==> src/rtl/fpu_issuer_if.sv <==
// Bundles the core-side instruction handshake and the FPU-side order/result
// handshake of the FP issuer; the issuer connects through the slave modport.
interface fpu_issuer_if #(
  parameter int LEN_WORD   = 32,
  parameter int LEN_FUNC3  = 3,
  parameter int LEN_FUNC7  = 7,
  parameter int LEN_REGIDX = 5
);
  logic                  req;
  logic                  flush;
  logic [LEN_FUNC3-1:0]  in_func3;
  logic [LEN_FUNC7-1:0]  in_func7;
  logic [LEN_WORD-1:0]   in_src1;
  logic [LEN_WORD-1:0]   in_src2;
  logic [LEN_REGIDX-1:0] in_rdidx;
  logic                  stall;
  logic                  wb_en;
  logic [LEN_REGIDX-1:0] wb_idx;
  logic [LEN_WORD-1:0]   wb_data;
  logic                  order;
  logic [LEN_FUNC3-1:0]  func3;
  logic [LEN_FUNC7-1:0]  func7;
  logic [LEN_WORD-1:0]   rs1;
  logic [LEN_WORD-1:0]   rs2;
  logic                  calculated;
  logic [LEN_WORD-1:0]   rd;
  logic                  running;
  logic                  err_timeout;
  logic                  err_proto;

  modport master (
    output req, flush, in_func3, in_func7, in_src1, in_src2, in_rdidx,
           calculated, rd, running,
    input  stall, wb_en, wb_idx, wb_data, order, func3, func7, rs1, rs2,
           err_timeout, err_proto
  );

  modport slave (
    input  req, flush, in_func3, in_func7, in_src1, in_src2, in_rdidx,
           calculated, rd, running,
    output stall, wb_en, wb_idx, wb_data, order, func3, func7, rs1, rs2,
           err_timeout, err_proto
  );
endinterface

==> src/rtl/fpu_issuer.sv <==
// Issues one FP instruction at a time to an external FPU, stalls the core
// until the result is written back, and handles flush, timeout and protocol errors.
module fpu_issuer #(
  parameter int LEN_WORD   = 32,
  parameter int LEN_FUNC3  = 3,
  parameter int LEN_FUNC7  = 7,
  parameter int LEN_REGIDX = 5,
  parameter int TIMEOUT    = 64
) (
  input logic         clk,
  input logic         rstn,
  fpu_issuer_if.slave fpu
);
  typedef enum logic [2:0] {IDLE, ISSUE, WAIT, DONE, DRAIN} state_t;

  localparam int CNT_W = (TIMEOUT > 1) ? $clog2(TIMEOUT) : 1;
  localparam logic [CNT_W-1:0] CNT_LAST = CNT_W'(TIMEOUT - 1);

  state_t                state, next_state;
  logic [CNT_W-1:0]      cnt;
  logic [LEN_FUNC3-1:0]  func3_q;
  logic [LEN_FUNC7-1:0]  func7_q;
  logic [LEN_WORD-1:0]   src1_q;
  logic [LEN_WORD-1:0]   src2_q;
  logic [LEN_REGIDX-1:0] rdidx_q;
  logic [LEN_WORD-1:0]   wbdata_q;
  logic                  order_q;
  logic                  err_timeout_q;
  logic                  err_proto_q;
  logic                  accept;
  logic                  cnt_last;
  logic                  timeout_hit;
  logic                  proto_hit;

  assign accept   = (state == IDLE) && fpu.req && !fpu.flush;
  assign cnt_last = (cnt == CNT_LAST);

  always_comb begin
    next_state  = state;
    timeout_hit = 1'b0;
    proto_hit   = 1'b0;
    case (state)
      IDLE: begin
        proto_hit = fpu.calculated;
        if (accept) next_state = ISSUE;
      end
      ISSUE: begin
        proto_hit  = fpu.calculated;
        next_state = fpu.flush ? IDLE : WAIT;
      end
      WAIT: begin
        // The FPU must keep running until it answers; the first cycle is exempt.
        proto_hit = (cnt != '0) && !fpu.calculated && !fpu.running;
        if (fpu.flush) begin
          next_state = fpu.calculated ? IDLE : DRAIN;
        end else if (fpu.calculated) begin
          next_state = DONE;
        end else if (cnt_last) begin
          next_state  = IDLE;
          timeout_hit = 1'b1;
        end
      end
      DONE: begin
        proto_hit  = fpu.calculated;
        next_state = IDLE;
      end
      DRAIN: begin
        if (fpu.calculated) begin
          next_state = IDLE;
        end else if (cnt_last) begin
          next_state  = IDLE;
          timeout_hit = 1'b1;
        end
      end
      default: next_state = IDLE;
    endcase
  end

  always_ff @(posedge clk or negedge rstn) begin
    if (!rstn) state <= IDLE;
    else       state <= next_state;
  end

  // Counter keeps running across WAIT->DRAIN so a flushed op still times out.
  always_ff @(posedge clk or negedge rstn) begin
    if (!rstn) begin
      cnt <= '0;
    end else if ((state == ISSUE) || ((state == WAIT) && fpu.calculated)) begin
      cnt <= '0;
    end else if (((state == WAIT) || (state == DRAIN)) && !cnt_last) begin
      cnt <= cnt + 1'b1;
    end
  end

  always_ff @(posedge clk or negedge rstn) begin
    if (!rstn) begin
      func3_q <= '0;
      func7_q <= '0;
      src1_q  <= '0;
      src2_q  <= '0;
      rdidx_q <= '0;
      order_q <= 1'b0;
    end else begin
      order_q <= accept;
      if (accept) begin
        func3_q <= fpu.in_func3;
        func7_q <= fpu.in_func7;
        src1_q  <= fpu.in_src1;
        src2_q  <= fpu.in_src2;
        rdidx_q <= fpu.in_rdidx;
      end
    end
  end

  always_ff @(posedge clk or negedge rstn) begin
    if (!rstn) begin
      wbdata_q      <= '0;
      err_timeout_q <= 1'b0;
      err_proto_q   <= 1'b0;
    end else begin
      if ((state == WAIT) && fpu.calculated && !fpu.flush) wbdata_q <= fpu.rd;
      if (timeout_hit) err_timeout_q <= 1'b1;
      if (proto_hit)   err_proto_q   <= 1'b1;
    end
  end

  // A flush in the ISSUE cycle suppresses the already-registered order pulse.
  assign fpu.order       = order_q && !fpu.flush;
  assign fpu.stall       = accept || (state == ISSUE) || (state == WAIT) ||
                           ((state == DRAIN) && fpu.req);
  assign fpu.wb_en       = (state == DONE) && !fpu.flush;
  assign fpu.wb_idx      = rdidx_q;
  assign fpu.wb_data     = wbdata_q;
  assign fpu.func3       = func3_q;
  assign fpu.func7       = func7_q;
  assign fpu.rs1         = src1_q;
  assign fpu.rs2         = src2_q;
  assign fpu.err_timeout = err_timeout_q;
  assign fpu.err_proto   = err_proto_q;
endmodule
==> src/flat_wrapper.sv <==
// flat-port wrapper written by rule: the top's interface ports become plain ports
module fpu_issuer_flat 
#(
  parameter int LEN_WORD   = 32,
  parameter int LEN_FUNC3  = 3,
  parameter int LEN_FUNC7  = 7,
  parameter int LEN_REGIDX = 5,
  parameter int TIMEOUT    = 64
)
  (clk, rstn, fpu_req, fpu_flush, fpu_in_func3, fpu_in_func7, fpu_in_src1, fpu_in_src2, fpu_in_rdidx, fpu_calculated, fpu_rd, fpu_running, fpu_stall, fpu_wb_en, fpu_wb_idx, fpu_wb_data, fpu_order, fpu_func3, fpu_func7, fpu_rs1, fpu_rs2, fpu_err_timeout, fpu_err_proto);
  fpu_issuer_if #(.LEN_WORD(LEN_WORD), .LEN_FUNC3(LEN_FUNC3), .LEN_FUNC7(LEN_FUNC7), .LEN_REGIDX(LEN_REGIDX)) fpu_i ();
  input logic clk;
  input logic rstn;
  input wire logic [$bits(fpu_i.req)-1:0] fpu_req;
  input wire logic [$bits(fpu_i.flush)-1:0] fpu_flush;
  input wire logic [$bits(fpu_i.in_func3)-1:0] fpu_in_func3;
  input wire logic [$bits(fpu_i.in_func7)-1:0] fpu_in_func7;
  input wire logic [$bits(fpu_i.in_src1)-1:0] fpu_in_src1;
  input wire logic [$bits(fpu_i.in_src2)-1:0] fpu_in_src2;
  input wire logic [$bits(fpu_i.in_rdidx)-1:0] fpu_in_rdidx;
  input wire logic [$bits(fpu_i.calculated)-1:0] fpu_calculated;
  input wire logic [$bits(fpu_i.rd)-1:0] fpu_rd;
  input wire logic [$bits(fpu_i.running)-1:0] fpu_running;
  output wire logic [$bits(fpu_i.stall)-1:0] fpu_stall;
  output wire logic [$bits(fpu_i.wb_en)-1:0] fpu_wb_en;
  output wire logic [$bits(fpu_i.wb_idx)-1:0] fpu_wb_idx;
  output wire logic [$bits(fpu_i.wb_data)-1:0] fpu_wb_data;
  output wire logic [$bits(fpu_i.order)-1:0] fpu_order;
  output wire logic [$bits(fpu_i.func3)-1:0] fpu_func3;
  output wire logic [$bits(fpu_i.func7)-1:0] fpu_func7;
  output wire logic [$bits(fpu_i.rs1)-1:0] fpu_rs1;
  output wire logic [$bits(fpu_i.rs2)-1:0] fpu_rs2;
  output wire logic [$bits(fpu_i.err_timeout)-1:0] fpu_err_timeout;
  output wire logic [$bits(fpu_i.err_proto)-1:0] fpu_err_proto;
  assign fpu_i.req = fpu_req;
  assign fpu_i.flush = fpu_flush;
  assign fpu_i.in_func3 = fpu_in_func3;
  assign fpu_i.in_func7 = fpu_in_func7;
  assign fpu_i.in_src1 = fpu_in_src1;
  assign fpu_i.in_src2 = fpu_in_src2;
  assign fpu_i.in_rdidx = fpu_in_rdidx;
  assign fpu_i.calculated = fpu_calculated;
  assign fpu_i.rd = fpu_rd;
  assign fpu_i.running = fpu_running;
  assign fpu_stall = fpu_i.stall;
  assign fpu_wb_en = fpu_i.wb_en;
  assign fpu_wb_idx = fpu_i.wb_idx;
  assign fpu_wb_data = fpu_i.wb_data;
  assign fpu_order = fpu_i.order;
  assign fpu_func3 = fpu_i.func3;
  assign fpu_func7 = fpu_i.func7;
  assign fpu_rs1 = fpu_i.rs1;
  assign fpu_rs2 = fpu_i.rs2;
  assign fpu_err_timeout = fpu_i.err_timeout;
  assign fpu_err_proto = fpu_i.err_proto;
  fpu_issuer #(.LEN_WORD(LEN_WORD), .LEN_FUNC3(LEN_FUNC3), .LEN_FUNC7(LEN_FUNC7), .LEN_REGIDX(LEN_REGIDX), .TIMEOUT(TIMEOUT)) u_core (.clk(clk), .rstn(rstn), .fpu(fpu_i));
endmodule
==> config.mk <==
export PLATFORM = asap7
export DESIGN_NAME = fpu_issuer_flat
export DESIGN_NICKNAME = d
export VERILOG_FILES = /design/src/rtl/fpu_issuer_if.sv /design/src/rtl/fpu_issuer.sv /design/src/flat_wrapper.sv
export SDC_FILE = /design/constraint.sdc
export NUM_CORES = 1
export LEC_CHECK = 0
export ABC_AREA = 1
export BUFFER_PORTS_ARGS = -buffer_cell BUFx2_ASAP7_75t_R
export CORE_MARGIN = 1
export CORE_UTILIZATION = 54
export CORNER = TC
export CTS_BUF_LIST = BUFx2_ASAP7_75t_R BUFx4_ASAP7_75t_R BUFx8_ASAP7_75t_R
export DETAILED_ROUTE_END_ITERATION = 16
export PLACE_DENSITY = 0.87
export SYNTH_ARGS = -nofsm -noshare
export SYNTH_HDL_FRONTEND = slang
export SYNTH_SLANG_ARGS = --single-unit
export TNS_END_PERCENT = 30
==> constraint.sdc <==
# times in ps, capacitances in fF
create_clock -name clk -period 710 [get_ports clk]
set_clock_uncertainty 20 [all_clocks]
set_input_delay 0 -clock clk [delete_from_list [all_inputs] [get_ports clk]]
set_output_delay 0 -clock clk [all_outputs]
set_load 3 [all_outputs]
# Yosys cells after proc, flatten, opt, wreduce, memory -nomap -nowiden
# Cells that the tools add are included.
# word_totals
regBits,123
inputBits,117
output_inout_bits,116
elab_cells,56
# op_classes
addsub,1
n_eq_ne,6
muxes,15
reduce_logical,23
# op_table
op,count
2-to-1 mux 3 bit,6
2-to-1 mux 6 bit,2
case mux 3 bit (4 select lines),1
logical AND 1 bit,10
"adder 6 x 1 -> 6 bit, second input constant",1
"== test 3 x 2 -> 1 bit, second input constant",2
"== test 6 bit, second input constant",1
nonzero test 6 bit,1
logical OR 1 bit,5
zero test 1 bit,4
case mux 1 bit (2 select lines),2
"== test 3 x 1 -> 1 bit, second input constant",1
"== test 3 bit, second input constant",1
zero test 3 bit,1
2-to-1 mux 1 bit,3
OR reduction 3 bit,1
2-to-1 mux 2 bit,1
"!= test 2 x 1 -> 1 bit, second input constant",1
nonzero test 2 bit,1

# Depth between registers and ports, before layout
# Gate-level depths: netlist (run 1).
# logic_depth
depth_word,6
mapped_depth,10
depth_no_buf,8

# Worst setup path after synthesis (run 1)
# OpenSTA, ideal clock, no wires.
# synth_timing
path_kind,reg2reg
from,register u_core.state[1]
to,"register u_core.wbdata_q[15], in the netlist u_core.fpu.wb_data[15]"
setup_ps,18.8
arrival_ps,235.1
required_time_ps,671.2
path_slack_ps,436.1
path_stages_with_launch,11
path_buffers,2
period_less_slack_ps,273.9
cell_sequence,DFFASRHQNx1 > INVx3 > NAND2x2 > INVx3 > NAND2x2 > INVx2 > NAND2x2 > BUFx12f > BUFx12f > NAND2x1 > OA21x2
# synth_via
elab_chain_cells,3
# synth_lines
element,line,rtl
"start, declared",fpu_issuer.sv:19,"state_t state, next_state;"
"start signal, assigned",fpu_issuer.sv:81,else state <= next_state;
== test 3 x 2 -> 1 bit,fpu_issuer.sv:121,if ((state == WAIT) && fpu.calculated && !fpu.flush) wbdata_q <= fpu.rd;
logical AND 1 bit (2 in series),fpu_issuer.sv:121,
"end signal, assigned",fpu_issuer.sv:121,
"end, declared",fpu_issuer.sv:26,logic [LEN_WORD-1:0] wbdata_q;
# Every way passes these cells.
# A chain may end at the register's enable or synchronous reset.

# Final worst setup path (run 1)
# layout_timing
from,register u_core.state[2]
to,"register u_core.src1_q[22], in the netlist u_core.fpu.rs1[22]"
# layout_via
elab_chain_cells,3
# layout_lines
element,line,rtl
zero test 3 bit,fpu_issuer.sv:35,assign accept = (state == IDLE) && fpu.req && !fpu.flush;
logical AND 1 bit (2 in series),fpu_issuer.sv:35,
"end signal, assigned",fpu_issuer.sv:108,src1_q <= fpu.in_src1;
"end, declared",fpu_issuer.sv:23,logic [LEN_WORD-1:0] src1_q;
# Every way passes these cells.

==> out/metrics.csv, run 1 <==
metric,value,unit
outcome,finished with violations,
failing checks,negative hold slack,
Inserted Clock Buffers,17,
Worst-Skew Late Latency,79,ps
via count of the routed design,9368,
Worst setup SP type,flop,
Final Hold Violating Endpoints,65,
Synth warnings,1,
P_leak,102,nW
Critical Path AT,499,ps
Most used DFF post-synth,DFFASRHQNx1,
RePlAce Congestion,0.570,
Antenna diodes,0,
Tmin final,446,ps
Mapped Area,82.4,µm²
row count,45,
Remaining DRCs,0,
Worst Tran Pin Value,229,ps
Antenna Nets Post-Route,0,
FMAX,2240,MHz
syn avg cell area,0.147,µm²
CTS sink count,123,
final std cells w/o fill,1465,
Root Driver,BUFx4,
H-tree levels,4,
nets@finish,1479,
kind of critical path,flop to flop,
post-route setup TNS,0,ps
GRT Resource Usage Total,13.3,%
HPWL Detailed,1310,µm
Post-Place Cells,984,
boundary pin count,233,
Final Core Density,94.9,%
Slew Limit Headroom,28.4,%
largest net degree at the start of global routing,86,
first-pass GRT wire length,3480,µm
final worst slack,264,ps
largest stage delay on the critical path,83,ps
WHS,-26.4,ps
Synth cell types,29,
RSZ-0062 raised after global routing,no,
P per Cell Area,8850,nW/µm²
share of power burned in registers,33.5,%
Clock power frac,15.2,%
logic gate share of total power,51.4,%
core footprint,150,µm²
Setup Slack @ Placement,315,ps
Avg WL per Cell,2.33,µm
HP Class,input pin to flop,
Multi-input gate area,27.2,µm²
"Setup violations, final",0,
1st-iter DRT viols,321,
Max rail drop VDD,2.73,mV
Max Cap Violations,0,
vias in the first global route,7227,
initial core utilization,55.1,%
"commonest non-fill, non-tap cells in the layout","BUFx2, INVx1, DFFASRHQNx1, TIEHIx1, NOR2x1",
"most common cell after layout, fill and taps aside",BUFx2,
fill count,339,
Port Buf Inserts,232,
Final period util,62.8,%
CP max-delay cell,DFFASRHQNx1,
DR vias/cell,6.39,
DIE AREA,206,µm²
Max Root-Sink Buffers,2,
FF+latch area,46.6,µm²
"Slew Viols, Final",0,
CP max FO,85,
synthesized instance count,562,
Yosys reg bits,123,
layout cell share with drive strength beyond 1,55.8,%
DR pass1 iterations,4,
CP required,763,ps
Worst-path clk slew,19,ps
Layout area overhead,72.3,%
DP Area,105,µm²
Int Pwr,0.743,mW
sw frac,40.9,%
design area,142,µm²
worst path cell trace,INVx2 > NOR2x2 > AND2x4 > BUFx6f > NOR2x1 > AO21x1 > BUFx2,
"Seq/Total Area, Yosys",56.6,%
Die Span X,14.4,µm
wire length on M3,1800,µm
final WL,3420,µm
M2 WL,828,µm
post-CTS setup buffers,0,
Crit. End Element,flop,
CTS tree,built,
Die Ht,14.4,µm
grt total ovfl,0,
"Async S/R FF share, synth",100,%
switching power,0.514,mW
Detail Route M4 WL,531,µm
==> flip-flops by register name, indices dropped and copies added, names as in the netlist <==
signal / flops
u_core.fpu.wb_idx: 5
u_core.cnt: 6
u_core.fpu.rs2: 32
u_core.fpu.wb_data: 32
u_core.state: 3
u_core.fpu.err_timeout: 1
u_core.order_q: 1
u_core.fpu.func7: 7
u_core.fpu.func3: 3
u_core.fpu.rs1: 32
u_core.fpu.err_proto: 1
==> critical path, delay by kind of cell, from the launching register on <==
family | cells | cell delay (ps)
buf+inv | 3 | 134
flops | 1 | 83
simple gates | 3 | 135
compound gates | 1 | 27
==> cell usage after synthesis, drive strengths merged (2+ instances only) <==
master	instances	area [µm²]
AND2	3	0.321
OA21	35	3.57
XOR2	3	0.481
NOR2	91	8.02
AO21	82	7.17
DFFASRHQN	123	46.6
AND3	2	0.175
OAI21	2	0.233
BUF	25	2.89
INV	128	5.69
NAND2	46	4.20
AOI21	3	0.350
OR3	2	0.175
NAND3	10	1.60
==> layout make-up <==
type	count	area share, %
clock buffer	19	2.29
clock inverter	13	0.801
inverter	128	4.01
multi-input combinational	285	19.1
sequential	123	32.8
tap	90	1.85
tie	123	3.79
timing repair buffer	684	35.3
==> cell families (layout without fill, tap and decap cells) <==
logic type | after synthesis | in the layout | share of synthesized area (%)
simple gates | 157 | 157 | 18.0
xor+xnor | 3 | 3 | 0.584
buf+inv | 153 | 844 | 10.4
other cells | 1 | 123 | 0.0531
compound gates | 125 | 125 | 14.4
flops | 123 | 123 | 56.6
==> path summary, 6_finish.rpt <==
kind / start / endpoint / slack (ps) / cells past startpoint
max in group asynchronous: rstn / u_core.fpu.wb_data[31]$_DFFE_PN0P_ / 586 / 8
min in group asynchronous: rstn / u_core.fpu.rs1[24]$_DFFE_PN0P_ / 12 / 7
hold reg to reg: u_core.fpu.err_timeout$_DFFE_PN0P_ / u_core.fpu.err_timeout$_DFFE_PN0P_ / 37 / 1
hold / removal: fpu_rd[15] / u_core.fpu.wb_data[15]$_DFFE_PN0P_ / -26 / 5
setup / recovery: u_core.state[2]$_DFFE_PN0P_ / u_core.fpu.rs1[22]$_DFFE_PN0P_ / 264 / 7
setup reg to reg: u_core.state[2]$_DFFE_PN0P_ / u_core.fpu.rs1[22]$_DFFE_PN0P_ / 264 / 7
==> power by group through the flow <==
stage               sequential [mW]  clock [mW]  combinational [mW]
floorplan                     0.397           0               0.341
global placement              0.406           0               0.461
detailed placement            0.406           0               0.468
CTS                           0.403       0.184               0.542
global route                  0.421       0.195               0.661
finish                        0.421       0.191               0.645
==> repair_timing <==
action	CTS	global route
endpoints found under the hold margin	196	196
resized for setup	0	0
hold buffers	204	245
==> per-stage QoR <==
step | hold WS (ps) | power [mW]
after floorplan | -41.2 | 0.738
after global placement | 4.61 | 0.867
after detailed placement | 4.82 | 0.874
after CTS | -77.5 | 1.13
after global routing | -30.3 | 1.28
final | -26.4 | 1.26
==> routing by layer <==
metal / track usage (%) / up-vias / part of all wire [%]
M1: - / 3165 / -
M2: 24.5 / 4712 / 24
M3: 28.9 / 1265 / 53
M4: 4.80 / 222 / 16
M5: 7.08 / 2 / 7.3
M6: 0 / 2 / 0
M7: 0 / - / 0.15
Power figures use the tool's default switching activity.
==> inputs of run 2 (changes only) <==
- ABC_AREA: 1 -> 0
- CORE_UTILIZATION: 54 -> 47
- PLACE_DENSITY: 0.87 -> 0.81
- clock period: 710 -> 410 ps (I/O delays scaled with it)
==> run 2 against run 1 <==
Effect of this change:
- the flow still finishes with violations (negative hold slack)
- synthesized cell count decreased by 1.6%
- global-route usage decreased by 1.9 points
- clock power increased by 65%
- worst setup slack got worse by 210 ps
- largest power group unchanged
- area after synthesis decreased by 2.9%
- combinational power increased by 14%
- register-to-register slack got worse by 210 ps
- die area increased by 9.9%
- worst hold slack got worse by 3.0 ps
- non-clock buffer count increased by 5
==> out/metrics.csv, run 2 <==
metric,value,unit,change
largest net degree at the start of global routing,100,,was 86
Post-Place Cells,983,,was 984
core footprint,169,µm²,was 150 µm²
worst r2r src,u_core.state[2]$_DFFE_PN0P_,,unchanged
GRT Resource Usage Total,11.4,%,was 13.3%
top-count cell post-synth,INVx1,,unchanged
initial core utilization,47.5,%,was 55.1%
grt total ovfl,0,,unchanged
H-tree levels,4,,unchanged
first-pass GRT wire length,3280,µm,was 3480 µm
RSZ-0062 raised after global routing,no,,unchanged
CP startpoint,u_core.state[2]$_DFFE_PN0P_,,unchanged
P per Cell Area,11600,nW/µm²,was 8850 nW/µm²
Worst-path clk slew,16,ps,was 19 ps
DIE AREA,227,µm²,was 206 µm²
final WL,2870,µm,was 3420 µm
via count of the routed design,8758,,was 9368
final std cells w/o fill,1465,,unchanged
Synth cell types,29,,unchanged
Antenna diodes,0,,unchanged
Worst-Skew Late Latency,80,ps,was 79 ps
1st-iter DRT viols,202,,was 321
CTS sink count,123,,unchanged
Mapped Area,80.0,µm²,was 82.4 µm²
Max rail drop VDD,4.31,mV,was 2.73 mV
Final Hold Violating Endpoints,63,,was 65
GR Util M3,23.7,%,was 28.9%
DR pass1 iterations,4,,unchanged
Avg WL per Cell,1.96,µm,was 2.33 µm
Worst Tran Pin Value,207,ps,was 229 ps
P_leak,98.8,nW,was 102 nW
switching power,0.613,mW,was 0.514 mW
"most common cell after layout, fill and taps aside",BUFx2,,unchanged
Remaining DRCs,0,,unchanged
"Setup violations, final",0,,unchanged
vias in the first global route,6944,,was 7227
Final Core Density,83.2,%,was 94.9%
Synth top cells by count,"INVx1, DFFASRHQNx1, AO21x1",,"was INVx1, DFFASRHQNx1, NOR2x1"
grt M4 use,4.30,%,was 4.80%
Die Span X,15.1,µm,was 14.4 µm
FF-to-FF path depth,6,,was 7
GR Util M2,21.8,%,was 24.5%
Synth warnings,1,,unchanged
Antenna Nets Post-Route,0,,unchanged
CP max FO,26,,was 85
"commonest non-fill, non-tap cells in the layout","BUFx2, INVx1, DFFASRHQNx1, TIEHIx1, AO21x1",,"was BUFx2, INVx1, DFFASRHQNx1, TIEHIx1, NOR2x1"
"Seq/Total Area, Yosys",58.3,%,was 56.6%
Most used DFF post-synth,DFFASRHQNx1,,unchanged
R2R Path End,u_core.fpu.rs2[20]$_DFFE_PN0P_,,was u_core.fpu.rs1[22]$_DFFE_PN0P_
Worst setup SP type,flop,,unchanged
Max Root-Sink Buffers,2,,unchanged
Inserted Clock Buffers,17,,unchanged
sw frac,37.7,%,was 40.9%
Setup Slack @ Placement,92.1,ps,was 315 ps
DR vias/cell,5.98,,was 6.39
largest area contributor in the netlist,DFFASRHQNx1,,unchanged
Critical Path AT,400,ps,was 499 ps
synthesized instance count,553,,was 562
HPWL Detailed,1290,µm,was 1310 µm
CTS tree,built,,unchanged
"Async S/R FF share, synth",100,%,unchanged
Yosys reg bits,123,,unchanged
share of power burned in registers,35.3,%,was 33.5%
post-route setup TNS,0,ps,unchanged
Tmin final,359,ps,was 446 ps
DP Area,103,µm²,was 105 µm²
Die Ht,15.1,µm,was 14.4 µm
Crit. End Element,flop,,unchanged
Synth top area share,58.3,%,was 56.6%
layout cell share with drive strength beyond 1,54.2,%,was 55.8%
Root Driver,BUFx4,,unchanged
dominant cells by area after synthesis,"DFFASRHQNx1, AO21x1, NOR2x1",,"was DFFASRHQNx1, NOR2x1, AO21x1"
logic gate share of total power,45.3,%,was 51.4%
RePlAce Congestion,0.573,,was 0.570
row count,48,,was 45
kind of critical path,flop to flop,,unchanged
FMAX,2780,MHz,was 2240 MHz
WHS,-29.4,ps,was -26.4 ps
"Slew Viols, Final",0,,unchanged
boundary pin count,233,,unchanged
Max Cap Violations,0,,unchanged
Final period util,87.6,%,was 62.8%
Layout area overhead,75.2,%,was 72.3%
HP Class,input pin to flop,,unchanged
CP required,450,ps,was 763 ps
failing checks,negative hold slack,,unchanged
GRT busiest layer,M3,,unchanged
design area,140,µm²,was 142 µm²
Clock power frac,19.4,%,was 15.2%
nets@finish,1473,,was 1479
outcome,finished with violations,,unchanged
final worst slack,50.9,ps,was 264 ps
Int Pwr,1.01,mW,was 0.743 mW
syn avg cell area,0.145,µm²,was 0.147 µm²
Tot Pwr,1.62,mW,was 1.26 mW
Setup crit end,u_core.fpu.rs2[20]$_DFFE_PN0P_,,was u_core.fpu.rs1[22]$_DFFE_PN0P_
Port Buf Inserts,232,,unchanged
Slew Limit Headroom,35.4,%,was 28.4%
"reg-to-reg slack, setup",51,ps,was 264 ps
[run 2: cell count changes after synthesis, sizes merged, moves of 6 or more]
cell	change
NAND2	-42
AO21	+33
NOR2	+23
AND3	+6
OA21	-32
NAND3	-10
[run 2: cells by family (layout without fill, tap and decap cells)]
family,count (synthesis),count (layout),share of synthesized area [%]
flip-flops,123,123,58.3
buffers and inverters,153,847,10.4
XOR/XNOR,1,1,0.200
AND/OR/NAND/NOR,145,145,16.2
AO/OA/AOI/OAI,130,130,14.8
other,1,123,0.0546
[run 2: worst min path at each step]
| stage | startpoint | end | slack [ps] | cells after the start |
|---|---|---|---|---|
| after detailed placement | rstn | u_core.fpu.rs1[4]$_DFFE_PN0P_ | -10 | 1 |
| after global placement | rstn | u_core.fpu.rs1[4]$_DFFE_PN0P_ | -10 | 1 |
| after floorplan | rstn | u_core.cnt[0]$_DFFE_PN0P_ | -41 | 0 |
| after global routing | fpu_rd[29] | u_core.fpu.wb_data[29]$_DFFE_PN0P_ | -33 | 5 |
| final | fpu_rd[29] | u_core.fpu.wb_data[29]$_DFFE_PN0P_ | -29 | 5 |
| after CTS | fpu_in_func7[1] | u_core.fpu.func7[1]$_DFFE_PN0P_ | -79 | 2 |
[run 2: cell type report]
cell class / count / area (µm²)
clock buffer: 19 / 3.05
clock inverter: 13 / 1.17
fill: 560 / 28.4
inverter: 126 / 5.53
multi-input combinational: 276 / 25.0
sequential: 123 / 46.6
tap: 96 / 2.80
tie: 123 / 5.38
timing repair buffer: 689 / 50.7
[run 2: what timing repair did]
action                                  4_1_cts  5_1_grt
hold buffers                                204      246
resized for setup                             0        0
hold endpoints to repair                    245      122
endpoints found under the setup margin        0        0
setup buffers                                 0        0
[run 2: power groups by stage]
stage	Combinational (mW)	Sequential (mW)	Clock, mW
after floorplan	0.368	0.558	0
after global placement	0.529	0.568	0
after detailed placement	0.535	0.570	0
after CTS	0.620	0.564	0.311
after global routing	0.761	0.578	0.325
final	0.737	0.573	0.315
[run 2: metal layers]
metal / vias up / wire length (µm) / share of wire [%]
M4: 178 / 345 / 12
M2: 4559 / 755 / 26
M7: - / 3 / 0.10
M1: 3165 / - / -
M3: 852 / 1590 / 55
M6: 2 / 1 / 0.035
M5: 2 / 173 / 6.0
[run 2: worst max-delay path, stage by stage, from the launching register on]
cell,delay [ps]
DFFASRHQNx1,96
AND5x2,68
BUFx3,60
NAND2x1,23
BUFx2,22
OA21x2,22
BUFx2,19
